## src/rtl/shift_chain_loader.sv

```systemverilog
// Serialises a WIDTH-bit word MSB-first onto shift_clk/shift_dta while capturing the chain's return bit.
// One word per 2*DIV*WIDTH+2 cycles; load_ready is low for the whole transfer and extra load_valid is dropped.
module shift_chain_loader #(
  parameter int WIDTH = 64,
  parameter int DIV   = 4
) (
  input  logic             clk,
  input  logic             rst,
  input  logic             load_valid,
  output logic             load_ready,
  input  logic [WIDTH-1:0] load_data,
  output logic             shift_clk,
  output logic             shift_dta,
  input  logic             shift_ret,
  output logic [WIDTH-1:0] rx_data,
  output logic             rx_valid,
  output logic             busy
);

  localparam int DW = $clog2(DIV + 1);
  localparam int BW = $clog2(WIDTH + 1);

  typedef enum logic [1:0] {IDLE, LOW, HIGH, DONE} state_t;

  state_t           state, state_nxt;
  logic [DW-1:0]    div_cnt;
  logic [BW-1:0]    bit_cnt;
  logic [WIDTH-1:0] tx_sr;
  logic [WIDTH-1:0] rx_sr;
  logic             last_tick;

  logic shift_clk_nxt, shift_dta_nxt, rx_valid_nxt, load_ready_nxt;

  assign last_tick = (div_cnt == DW'(1));

  always_ff @(posedge clk) begin
    if (rst) state <= IDLE;
    else     state <= state_nxt;
  end

  always_comb begin
    state_nxt = state;
    case (state)
      IDLE:    if (load_valid) state_nxt = LOW;
      LOW:     if (last_tick) state_nxt = HIGH;
      HIGH:    if (last_tick) state_nxt = (bit_cnt == BW'(1)) ? DONE : LOW;
      DONE:    state_nxt = IDLE;
      default: state_nxt = IDLE;
    endcase
  end

  // Outputs are registered, so their next values are derived from the next state.
  always_comb begin
    shift_clk_nxt  = (state_nxt == HIGH);
    rx_valid_nxt   = (state_nxt == DONE);
    load_ready_nxt = (state_nxt == IDLE);
    shift_dta_nxt  = shift_dta;
    if (state_nxt == LOW && state != LOW)
      shift_dta_nxt = (state == IDLE) ? load_data[WIDTH-1] : tx_sr[WIDTH-1];
  end

  // tx_sr always holds the bits still to be sent, MSB first; the current bit lives in shift_dta.
  always_ff @(posedge clk) begin
    if (rst) begin
      div_cnt    <= '0;
      bit_cnt    <= '0;
      tx_sr      <= '0;
      rx_sr      <= '0;
      rx_data    <= '0;
      shift_clk  <= 1'b0;
      shift_dta  <= 1'b0;
      rx_valid   <= 1'b0;
      load_ready <= 1'b1;
      busy       <= 1'b0;
    end else begin
      if (state_nxt != state)
        div_cnt <= DW'(DIV);
      else if (div_cnt != '0)
        div_cnt <= div_cnt - DW'(1);

      case (state)
        IDLE: if (load_valid) begin
          tx_sr   <= {load_data[WIDTH-2:0], 1'b0};
          bit_cnt <= BW'(WIDTH);
        end
        LOW:  if (last_tick) rx_sr <= {rx_sr[WIDTH-2:0], shift_ret};
        HIGH: if (last_tick) begin
          bit_cnt <= bit_cnt - BW'(1);
          tx_sr   <= {tx_sr[WIDTH-2:0], 1'b0};
        end
        default: ;
      endcase

      if (state_nxt == DONE) rx_data <= rx_sr;

      shift_clk  <= shift_clk_nxt;
      shift_dta  <= shift_dta_nxt;
      rx_valid   <= rx_valid_nxt;
      load_ready <= load_ready_nxt;
      busy       <= !load_ready_nxt;
    end
  end

endmodule

```

## config.mk

```make
export PLATFORM = asap7
export DESIGN_NAME = shift_chain_loader
export DESIGN_NICKNAME = d
export VERILOG_FILES = /design/src/rtl/shift_chain_loader.sv
export SDC_FILE = /design/constraint.sdc
export NUM_CORES = 1
export LEC_CHECK = 0
export BUFFER_PORTS_ARGS = -buffer_cell BUFx2_ASAP7_75t_R
export CAP_MARGIN = 20
export CORE_ASPECT_RATIO = 0.75
export CORE_MARGIN = 2.5
export CORE_UTILIZATION = 58
export CORNER = TC
export DETAILED_ROUTE_END_ITERATION = 6
export PLACE_DENSITY = 0.82
export SLEW_MARGIN = 20
export SYNTH_ARGS = -nofsm -noshare
export SYNTH_HDL_FRONTEND = slang
export SYNTH_SLANG_ARGS = --single-unit
```

## constraint.sdc

```tcl
# times in ps, capacitances in fF
create_clock -name clk -period 305 [get_ports clk]
set_input_delay 0 -clock clk [delete_from_list [all_inputs] [get_ports clk]]
set_output_delay 0 -clock clk [all_outputs]
set_load 0.5 [all_outputs]
```

==> reports/qor.tcl, run 1 <==
set qor(status) {completed}
set qor(max_slew.worst_pin.slew_ps) 197
set qor(synth.avg_cell_area_sq_um) 0.143
set qor(synth-async-reset-ratio) 0
set qor(worstReg2RegStart) {state[1]}
set qor(netlist_area_sq_um) 129
set qor(synth_nets) 968
set qor(top_level_port_count) 137
set qor(grt_max_degree) 76
set qor(finish.instance_area_sq_um) 160
set qor(critPathSlowestCell) {DFFHQNx2_ASAP7_75t_R}
set qor(cts.reportedPaths.clkPinSlew_ps) 16
set qor(via_count) 9475
set qor(design.final.nets) 1313
set qor(design.die.area_sq_um) 398
set qor(cap_violations) 0
set qor(max-vdd-ir-drop_mv) 3.36
set qor(drcViolationCount) 0
set qor(crit_path_start_kind) {flip-flop}
set qor(first_pass_iters) 4
set qor(post_synth_num_cell_types) 26
set qor(rr_endpoint) {tx_sr[19]}
set qor(flow.area_growth_from_synthesis_pct) 24.4
set qor(cts-buffers-inserted) 24
set qor(kind_of_critical_path) {reg2reg}
set qor(grt_m3_usage) 0.162
set qor(cts.root.buffer_cell) {BUFx4_ASAP7_75t_R}
set qor(antennaDiodeCount) 0
set qor(worst_clock_skew_ps) 6.76
set qor(final_ws_setup_ps) 1.43
set qor(rows) 47
set qor(tns_ps) 0
set qor(hold_path.class) {in2reg}
set qor(post_drt_via_cell_ratio) 7.00
set qor(place.gp.congestion) 0.536
set qor(finalSetupViolCount) 0
set qor(timing.final.crit_share) 0.995
set qor(place_hpwl_um) 1580
set qor(mostFrequentLayoutCell) {BUFx2_ASAP7_75t_R}
set qor(overflow_left_after_global_routing) 0
set qor(cts.sinks) 208
set qor(grt_pass1_wl_um) 4330
set qor(coreArea_sq_um) 218
set qor(gr-max-usage-layer) {M2}
set qor(post-cts-setup-buffers) 0
set qor(synthFlopType) {DFFHQNx1_ASAP7_75t_R}
set qor(gr-usage-all-layers) 0.0814
set qor(post_drt_wl_per_cell_um) 2.08
set qor(timing.slew.headroom) 0.383
set qor(startpoint) {state[1]}
set qor(synth-warning-count) 1
set qor(worst_path_largest_cell_delay_ps) 74
set qor(ordered_cell_list_for_the_critical_path) {NOR2x1 > AO32x1 > AND2x4 > OA211x2 > AOI211x1}
set qor(final_layout_size_suffix_gt1_frac) 0.526
set qor(crit_end) {tx_sr[19]}
set qor(hold_viol_final) 0
set qor(max_freq_mhz) 3290
set qor(layout.core_utilization) 0.736
set qor(sequential_fraction_of_the_synthesis_area) 0.471
set qor(cellPowerDensity_nw_per_um2) 10600
set qor(crit_path_max_fanout) 64
set qor(rr_worst_depth) 5
set qor(final-max-slew-violation-count) 0
set qor(dp_worst_setup_slack_ps) 23.2
set qor(gr-usage-m4) 0.0278
set qor(vias_in_the_first_global_route) 8677
set qor(worst_hold_slack_ps) 0.176
set qor(timing.critical_path.required_ps) 377
set qor(global_route.usage.m2) 0.179
set qor(top_library_cells_by_usage_in_the_layout_fill_and_taps_aside) {385 x BUFx2_ASAP7_75t_R, 207 x DFFHQNx1_ASAP7_75t_R, 194 x NAND2x1_ASAP7_75t_R}
set qor(postRouteWirelength_um) 2810
set qor(insertion_delay_ps) 95
set qor(setup_repair_after_global_routing_missed_its_margin) {yes}
set qor(worst_hold_startpoint) {rst}
set qor(cts_buffer_depth) 3
set qor(initial_utilization) 0.591
set qor(count_of_routing_violations_after_the_opening_detailed_route_iteration) 313
set qor(cp_data_arrival_time_ps) 375
set qor(synth.ff_latch_count) 208
set qor(postRouteAntennaNets) 0
set qor(period_minus_slack_ps) 304
set qor(cts-htree-levels) 1
set qor(die_x_um) 22.2
set qor(type_of_element_capturing_the_critical_path) {flip-flop}
set qor(tritoncts_clock_tree) {done}
set qor(r2r_slack_ps) 1
set qor(leakage_uw) 0.150
set qor(postSynthCellCount) 900
set qor(port-buffer-count) 136
set qor(floorplan.die.height_um) 17.9
set qor(dpl-instance-area_sq_um) 137
## sequential cells by signal, indices dropped and copies added (netlist names)
name        cells
rx_valid        1
busy            1
bit_cnt         7
shift_clk       1
div_cnt         3
load_ready      1
rx_sr          64
shift_dta       1
rx_data        64
tx_sr          63
state           2
## logic make-up (layout without fill, tap and decap cells)
| group | count (synthesis) | in the layout | synth area share |
|---|---|---|---|
| simple gates | 227 | 227 | 0.157 |
| flops | 208 | 208 | 0.471 |
| buf+inv | 187 | 547 | 0.0938 |
| compound gates | 274 | 274 | 0.274 |
| xor+xnor | 4 | 4 | 0.00498 |
## power breakdown
part	internal, uW	switching [uW]	total [uW]
Combinational	111	90.8	202
Sequential	856	24.7	881
Clock	346	279	624
Total	1310	394	1710
## metal layers
| layer | vias to the layer above | routed length, um |
|---|---|---|
| M1 | 3767 | - |
| M2 | 5052 | 1030 |
| M3 | 520 | 1370 |
| M4 | 136 | 255 |
| M5 | 0 | 155 |
| M6 | 0 | 0 |
| M7 | - | 0 |
## cell usage after synthesis, types with 5 or more instances
cell type               n  area [sq um]
INVx1_ASAP7_75t_R     108          4.72
BUFx4f_ASAP7_75t_R      7         0.816
NOR2x1_ASAP7_75t_R      7         0.612
BUFx12f_ASAP7_75t_R     6          1.57
AND3x1_ASAP7_75t_R      6         0.525
AND2x2_ASAP7_75t_R      9         0.787
DFFHQNx1_ASAP7_75t_R  208          60.7
AND4x1_ASAP7_75t_R      5         0.510
AOI211x1_ASAP7_75t_R   62          10.8
BUFx3_ASAP7_75t_R       6         0.525
BUFx2_ASAP7_75t_R      59          4.30
OA21x2_ASAP7_75t_R     13          1.33
OA211x2_ASAP7_75t_R   191          22.3
NAND2x1_ASAP7_75t_R   194          17.0
## critical path, delay by kind of cell, from the launching register on
kind / cells / cell delay (ps)
AOI/OAI and AO/OA: 3 / 125
DFF: 1 / 74
and+or+nand+nor: 2 / 64
## through the flow
step	total power, uW	std cells
5_1_grt	1750	1354
4_1_cts	1700	1335
3_5_place_dp	1050	1070
3_3_place_gp	1050	1070
6_report	1710	1354
2_1_floorplan	1020	900
## worst min path at each step
| stage | end | slack [ps] | cells after the start |
|---|---|---|---|
| floorplan | busy | 16 | 2 |
| global placement | rx_sr[0] | 36 | 2 |
| detailed placement | rx_sr[0] | 37 | 2 |
| CTS | tx_sr[33] | -17 | 6 |
| global route | tx_sr[60] | -0.2 | 7 |
| finish | tx_sr[60] | 0.2 | 5 |
## cell type report
| type | instances | area [sq um] |
|---|---|---|
| fillers | 907 | 57.6 |
| clock buffers | 39 | 5.70 |
| clock inverters | 2 | 0.175 |
| inverters | 108 | 4.77 |
| flip-flops and latches | 208 | 60.7 |
| multi-input cells | 505 | 56.1 |
| repair buffers | 398 | 30.1 |
| well taps | 94 | 2.74 |
## repair_timing
item,in CTS,in global routing
resized for setup,0,3
hold buffers,224,19
hold endpoints to repair,110,17
setup endpoints to repair,0,51
No activity file was read; power rests on OpenSTA's default activity.
==> run 2: changes to the inputs <==
CORE_UTILIZATION = 31   (was 58)
PLACE_DENSITY = not set   (was 0.82)
==> run 2 against run 1 <==
  * Setup slack gained 7.4 ps
  * First-iteration DRC count shrank 14%
  * Count of clock-buffer cells in the layout shrank 22
  * Core utilization fell by 34 points
  * Wire length shrank 0.85%
  * Global-route usage down 3.1 points
  * Critical endpoint is now tx_sr[52]
  * Final area hardly changed
==> reports/qor.tcl, run 2 (synthesis gave the netlist of run 1 again) <==
set qor(count_of_routing_violations_after_the_opening_detailed_route_iteration) 268 ;# -14%
set qor(insertion_delay_ps) 83 ;# -12 ps
set qor(design.final.nets) 1290 ;# -1.8%
set qor(max_slew.worst_pin.slew_ps) 194 ;# -2.97 ps
set qor(crit_path_start_kind) {flip-flop}
set qor(via_count) 9043 ;# -4.6%
set qor(worst_clock_skew_ps) 9.00 ;# +2.24 ps
set qor(p_sw_frac) 0.239 ;# +0.00770
set qor(cts.root.buffer_cell) {BUFx8_ASAP7_75t_R}
set qor(cts.sinks) 208 ;# unchanged
set qor(flow.area_growth_from_synthesis_pct) 24.4 ;# about the same
set qor(mostFrequentLayoutCell) {BUFx2_ASAP7_75t_R}
set qor(design.die.area_sq_um) 647 ;# +63%
set qor(grt_max_degree) 66 ;# -13%
set qor(tns_ps) 0 ;# unchanged
set qor(layout.core_utilization) 0.395 ;# -0.341
set qor(drcViolationCount) 0 ;# unchanged
set qor(kind_of_critical_path) {reg2reg}
set qor(final-max-slew-violation-count) 0 ;# unchanged
set qor(post_drt_wl_per_cell_um) 2.05 ;# -1.1%
set qor(cts_buffer_depth) 3 ;# unchanged
set qor(finalSetupViolCount) 0 ;# unchanged
set qor(routed-wl-m4_um) 198 ;# -22%
set qor(post_drt_via_cell_ratio) 6.66 ;# -4.8%
set qor(floorplan.die.height_um) 22.7 ;# +27%
set qor(top_library_cells_by_usage_in_the_layout_fill_and_taps_aside) {343 x BUFx2_ASAP7_75t_R, 207 x DFFHQNx1_ASAP7_75t_R, 194 x NAND2x1_ASAP7_75t_R}
set qor(place.gp.congestion) 0.528 ;# -1.4%
set qor(timing.critical_path.required_ps) 363 ;# -14 ps
set qor(crit_path_max_fanout) 28 ;# -56%
set qor(type_of_element_capturing_the_critical_path) {flip-flop}
set qor(pwr-share-clk) 0.379 ;# +0.013
set qor(pwr-share-comb) 0.114 ;# -0.004
set qor(antennaDiodeCount) 0 ;# unchanged
set qor(first_pass_iters) 4 ;# unchanged
set qor(timing.slew.headroom) 0.393 ;# +0.00929
set qor(cap_violations) 0 ;# unchanged
set qor(final_ws_setup_ps) 8.78 ;# +7.35 ps
set qor(coreArea_sq_um) 406 ;# +86%
set qor(overflow_left_after_global_routing) 0 ;# unchanged
set qor(max-vdd-ir-drop_mv) 3.57 ;# +6.2%
set qor(rows) 64 ;# +36%
set qor(detailroute.wirelength.m3_um) 1280 ;# -6.9%
set qor(max_freq_mhz) 3380 ;# +2.5%
set qor(cellInternalPower_uw) 1320 ;# +0.29%
set qor(top_level_port_count) 137 ;# unchanged
set qor(seqPwrFrac) 0.508 ;# -0.008
set qor(timing.final.crit_share) 0.971 ;# -0.0241
set qor(dp.cells) 1126 ;# +5.2%
set qor(grt_pass1_wl_um) 4350 ;# +0.35%
set qor(setup_repair_after_global_routing_missed_its_margin) {no}
set qor(port-buffer-count) 136 ;# unchanged
set qor(cts-htree-levels) 1 ;# unchanged
set qor(final_layout_size_suffix_gt1_frac) 0.513 ;# -0.0128
set qor(cts-buffers-inserted) 13 ;# -46%
set qor(layoutNonFillerInstCount) 1357 ;# +0.22%
set qor(largest_registers) {rx_data (64), rx_sr (64), tx_sr (63)}
set qor(leakage_uw) 0.153 ;# +1.8%
set qor(dp_worst_setup_slack_ps) 25.4 ;# +2.19 ps
set qor(tritoncts_clock_tree) {done}
set qor(initial_utilization) 0.317 ;# -0.274
set qor(status) {completed}
set qor(cp_data_arrival_time_ps) 354 ;# -21 ps
set qor(period_minus_slack_ps) 296 ;# -7.35 ps
set qor(postRouteWirelength_um) 2790 ;# -0.85%
set qor(gr-usage-all-layers) 0.0504 ;# -0.0310
set qor(cellPowerDensity_nw_per_um2) 10800 ;# +1.3%
set qor(p_switching_uw) 413 ;# +4.7%
set qor(vias_in_the_first_global_route) 8590 ;# -1.0%
set qor(die_x_um) 28.5 ;# +29%
set qor(cts.reportedPaths.clkPinSlew_ps) 18 ;# +3 ps
set qor(place_hpwl_um) 1790 ;# +14%
set qor(hold_viol_final) 0 ;# unchanged
set qor(postRouteAntennaNets) 0 ;# unchanged
set qor(hold_path.class) {in2reg}
set qor(fillCellCount) 1838 ;# +100%
set qor(wirelength_m2_um) 1120 ;# +9.2%
-- run 2: changes by cell type in the layout (fill, tap and decap cells not counted), moves of 5 or more --
cell	previous run	this run
BUFx3_ASAP7_75t_R	8	28
BUFx6f_ASAP7_75t_R	8	14
BUFx4f_ASAP7_75t_R	6	1
BUFx16f_ASAP7_75t_R	0	10
BUFx8_ASAP7_75t_R	22	3
BUFx2_ASAP7_75t_R	385	343
-- run 2: area by class of cell --
cell class | count | area [sq um] | share of cell area
Inverter | 108 | 4.75 | 0.0296
Tap cell | 128 | 3.73 | 0.0233
Multi-Input combinational cell | 506 | 56.3 | 0.351
Sequential cell | 208 | 60.7 | 0.378
Clock buffer | 17 | 4.93 | 0.0307
Timing Repair Buffer | 385 | 29.5 | 0.184
Clock inverter | 5 | 0.481 | 0.00300
-- run 2: power groups by stage --
stage / clock, uW / combinational [uW] / sequential [uW]
CTS: 667 / 194 / 879
floorplan: 0 / 119 / 902
global placement: 0 / 146 / 906
finish: 655 / 196 / 878
detailed placement: 0 / 147 / 906
global route: 689 / 207 / 877
-- run 2: final timing paths --
kind,startpoint,slack (ps),to,cells past startpoint
worst min-delay path,rst,4,div_cnt[1],5
worst min register to register,tx_sr[21],57,tx_sr[21],1
worst max register to register,state[1],9,tx_sr[52],8
worst max-delay path,state[1],9,tx_sr[52],8
-- run 2: metrics by stage --
stage,area (sq um),hold WS (ps),total power (uW)
detailed placement,140,36.4,1050
floorplan,129,15.5,1020
finish,160,3.69,1730
global placement,140,36.1,1050
CTS,160,4.52,1740
global route,160,3.85,1770
-- run 2: worst max-delay path, cell delays in order, from the launching register on --
cell and delay (ps):
DFFHQNx2_ASAP7_75t_R 69, INVx1_ASAP7_75t_R 24, NAND2x1_ASAP7_75t_R 22, BUFx6f_ASAP7_75t_R 26
BUFx6f_ASAP7_75t_R 32, NAND2x1_ASAP7_75t_R 14, BUFx2_ASAP7_75t_R 21, OA211x2_ASAP7_75t_R 36
AOI211x1_ASAP7_75t_R 15
-- run 2: routing by layer --
metal,track usage,share of wire
M2,0.110,0.40
M4,0.0181,0.071
M3,0.0969,0.46
M5,0.0214,0.068
M7,0,0
M6,0,0
-- run 2: timing repair --
item                                    4_1_cts  5_1_grt
setup buffers                                 0        1
endpoints found under the setup margin        0       53
hold buffers                                207        0
hold endpoints to repair                     85        0
resized for setup                             0        2
==> run 3: changes to the inputs <==
HOLD_SLACK_MARGIN = 15.0   (was not set)
==> run 3 against run 2 <==
  * Setup slack lost 2.1 ps
  * Final area grew 2.6%
  * Count of clock-buffer cells in the layout is the same
  * Sequential power is essentially flat
  * Worst hold slack gained 13 ps
  * Die area is the same
  * First-iteration DRC count shrank 2.2%
  * Wire length grew 4.2%
  * Fmax shrank 0.70%
  * Global-route usage grew 0.099 points
  * Combinational power grew 7%
  * Largest power group unchanged
==> reports/qor.tcl, run 3 (synthesis gave the netlist of run 1 again) <==
set qor(drcViolationCount) 0 ;# unchanged
set qor(type_of_element_capturing_the_critical_path) {flip-flop}
set qor(cellInternalPower_uw) 1330 ;# +0.73%
set qor(seqPwrFrac) 0.504 ;# -0.004
set qor(hold_path.class) {in2reg}
set qor(global_route.usage.m2) 0.111 ;# +0.00136
set qor(post_drt_wl_per_cell_um) 2.05 ;# about the same
set qor(cts_buffer_depth) 3 ;# unchanged
set qor(coreArea_sq_um) 406 ;# unchanged
set qor(p_switching_uw) 417 ;# +1.1%
set qor(routed-wl-m4_um) 201 ;# +1.5%
set qor(tns_ps) 0 ;# unchanged
set qor(tritoncts_clock_tree) {done}
set qor(layout.core_utilization) 0.405 ;# +0.0102
set qor(final-max-slew-violation-count) 0 ;# unchanged
set qor(flow.area_growth_from_synthesis_pct) 27.7
set qor(fillCellCount) 1818 ;# -1.1%
set qor(initial_utilization) 0.317 ;# unchanged
set qor(finish.instance_area_sq_um) 165 ;# +2.6%
set qor(timing.final.crit_share) 0.978 ;# +0.00680
set qor(top_library_cells_by_usage_in_the_layout_fill_and_taps_aside) {400 x BUFx2_ASAP7_75t_R, 207 x DFFHQNx1_ASAP7_75t_R, 194 x NAND2x1_ASAP7_75t_R}
set qor(status) {completed}
set qor(cts.reportedPaths.clkPinSlew_ps) 18 ;# about the same
set qor(port-buffer-count) 136 ;# unchanged
set qor(vias_in_the_first_global_route) 8720 ;# +1.5%
set qor(gr-usage-m4) 0.0176 ;# -0.000471
set qor(gr-max-usage-layer) {M2}
set qor(p_sw_frac) 0.239 ;# +0.000707
set qor(cts-htree-levels) 1 ;# unchanged
set qor(cellPowerDensity_nw_per_um2) 10600 ;# -1.7%
set qor(max_freq_mhz) 3350 ;# -0.70%
set qor(pwr-share-clk) 0.376 ;# -0.003
set qor(cts-buffers-inserted) 13 ;# unchanged
set qor(mostFrequentLayoutCell) {BUFx2_ASAP7_75t_R}
set qor(grt_max_degree) 66 ;# unchanged
set qor(worst_clock_skew_ps) 9.08 ;# +0.0796 ps
set qor(cp_data_arrival_time_ps) 356 ;# +2 ps
set qor(cap_violations) 0 ;# unchanged
set qor(grt_pass1_wl_um) 4420 ;# +1.8%
set qor(cts.root.buffer_cell) {BUFx8_ASAP7_75t_R}
set qor(first_pass_iters) 4 ;# unchanged
set qor(top_level_port_count) 137 ;# unchanged
set qor(r2r_slack_ps) 7 ;# -2 ps
set qor(setup_repair_after_global_routing_missed_its_margin) {no}
set qor(via_count) 9300 ;# +2.8%
set qor(crit_path_max_fanout) 28 ;# unchanged
set qor(design.die.area_sq_um) 647 ;# unchanged
set qor(max-vdd-ir-drop_mv) 3.58 ;# +0.48%
set qor(insertion_delay_ps) 83 ;# about the same
set qor(timing.slew.headroom) 0.310 ;# -0.0824
set qor(max_slew.worst_pin.slew_ps) 221 ;# +26.4 ps
set qor(leakage_uw) 0.157 ;# +2.6%
set qor(gr-usage-all-layers) 0.0514 ;# +0.000990
set qor(rows) 64 ;# unchanged
set qor(postRouteWirelength_um) 2900 ;# +4.2%
set qor(post_drt_via_cell_ratio) 6.58 ;# -1.3%
set qor(period_minus_slack_ps) 298 ;# +2.07 ps
set qor(overflow_left_after_global_routing) 0 ;# unchanged
set qor(final_layout_size_suffix_gt1_frac) 0.535 ;# +0.0216
set qor(largest_registers) {rx_data (64), rx_sr (64), tx_sr (63)}
set qor(grt_m3_usage) 0.100 ;# +0.00341
set qor(wirelength_m2_um) 1150 ;# +2.6%
set qor(design.final.nets) 1347 ;# +4.4%
set qor(kind_of_critical_path) {reg2reg}
set qor(dpl-instance-area_sq_um) 140 ;# unchanged
set qor(finalSetupViolCount) 0 ;# unchanged
set qor(hold_viol_final) 0 ;# unchanged
set qor(floorplan.die.height_um) 22.7 ;# unchanged
set qor(antennaDiodeCount) 0 ;# unchanged
set qor(pwr-share-comb) 0.121 ;# +0.007
set qor(detailroute.wirelength.m3_um) 1360 ;# +6.6%
set qor(cts.sinks) 208 ;# unchanged
set qor(postRouteAntennaNets) 0 ;# unchanged
set qor(place_hpwl_um) 1790 ;# unchanged
set qor(place.gp.congestion) 0.528 ;# unchanged
set qor(timing.critical_path.required_ps) 363 ;# about the same
set qor(crit_path_start_kind) {flip-flop}
set qor(die_x_um) 28.5 ;# unchanged
set qor(count_of_routing_violations_after_the_opening_detailed_route_iteration) 262 ;# -2.2%
-- run 3: critical path, cell delays in order (launching register included) --
cell	delay [ps]
DFFHQNx2_ASAP7_75t_R	69
INVx1_ASAP7_75t_R	24
NAND2x1_ASAP7_75t_R	22
BUFx6f_ASAP7_75t_R	26
BUFx6f_ASAP7_75t_R	31
NAND2x1_ASAP7_75t_R	13
BUFx2_ASAP7_75t_R	20
OA211x2_ASAP7_75t_R	37
AOI211x1_ASAP7_75t_R	17
-- run 3: per-stage QoR --
| stage | setup WS [ps] | cells | total power, uW | hold slack [ps] |
|---|---|---|---|---|
| 2_1_floorplan | 32.3 | 900 | 1020 | 15.5 |
| 4_1_cts | 2.84 | 1378 | 1750 | 8.47 |
| 5_1_grt | 0.187 | 1414 | 1790 | 15.2 |
| 6_report | 6.70 | 1414 | 1740 | 16.6 |
| 3_5_place_dp | 25.4 | 1126 | 1050 | 36.4 |
| 3_3_place_gp | 24.2 | 1126 | 1050 | 36.1 |
-- run 3: what timing repair did --
action	CTS	global route
endpoints found under the hold margin	103	34
setup buffers	0	1
endpoints found under the setup margin	0	52
hold buffers	230	34
resized for setup	0	2
-- run 3: area by class of cell --
type | instances | area [sq um] | share of cell area
Clock inverter | 5 | 0.481 | 0.00292
Tap cell | 128 | 3.73 | 0.0227
Timing Repair Buffer | 442 | 33.7 | 0.205
Clock buffer | 17 | 4.93 | 0.0300
Sequential cell | 208 | 60.7 | 0.369
Multi-Input combinational cell | 506 | 56.3 | 0.342
Inverter | 108 | 4.75 | 0.0289
-- run 3: path summary, 6_finish.rpt --
check / start / to / cells past startpoint
setup reg to reg: state[1] / tx_sr[52] / 8
hold reg to reg: tx_sr[21] / tx_sr[21] / 1
hold / removal: load_data[11] / tx_sr[12] / 7
setup / recovery: state[1] / tx_sr[52] / 8
-- run 3: power by group through the flow --
stage                     Combinational (uW)  Sequential, uW  Clock [uW]
after global placement                   146             906           0
final                                    210             878         655
after global routing                     221             878         690
after detailed placement                 147             906           0
after floorplan                          119             902           0
after CTS                                199             879         667
-- run 3: layer usage --
metal	vias to the layer above	share of wire
M7	-	0
M6	0	0
M5	0	0.065
M4	132	0.069
M3	363	0.47
M2	4977	0.40
M1	3828	-
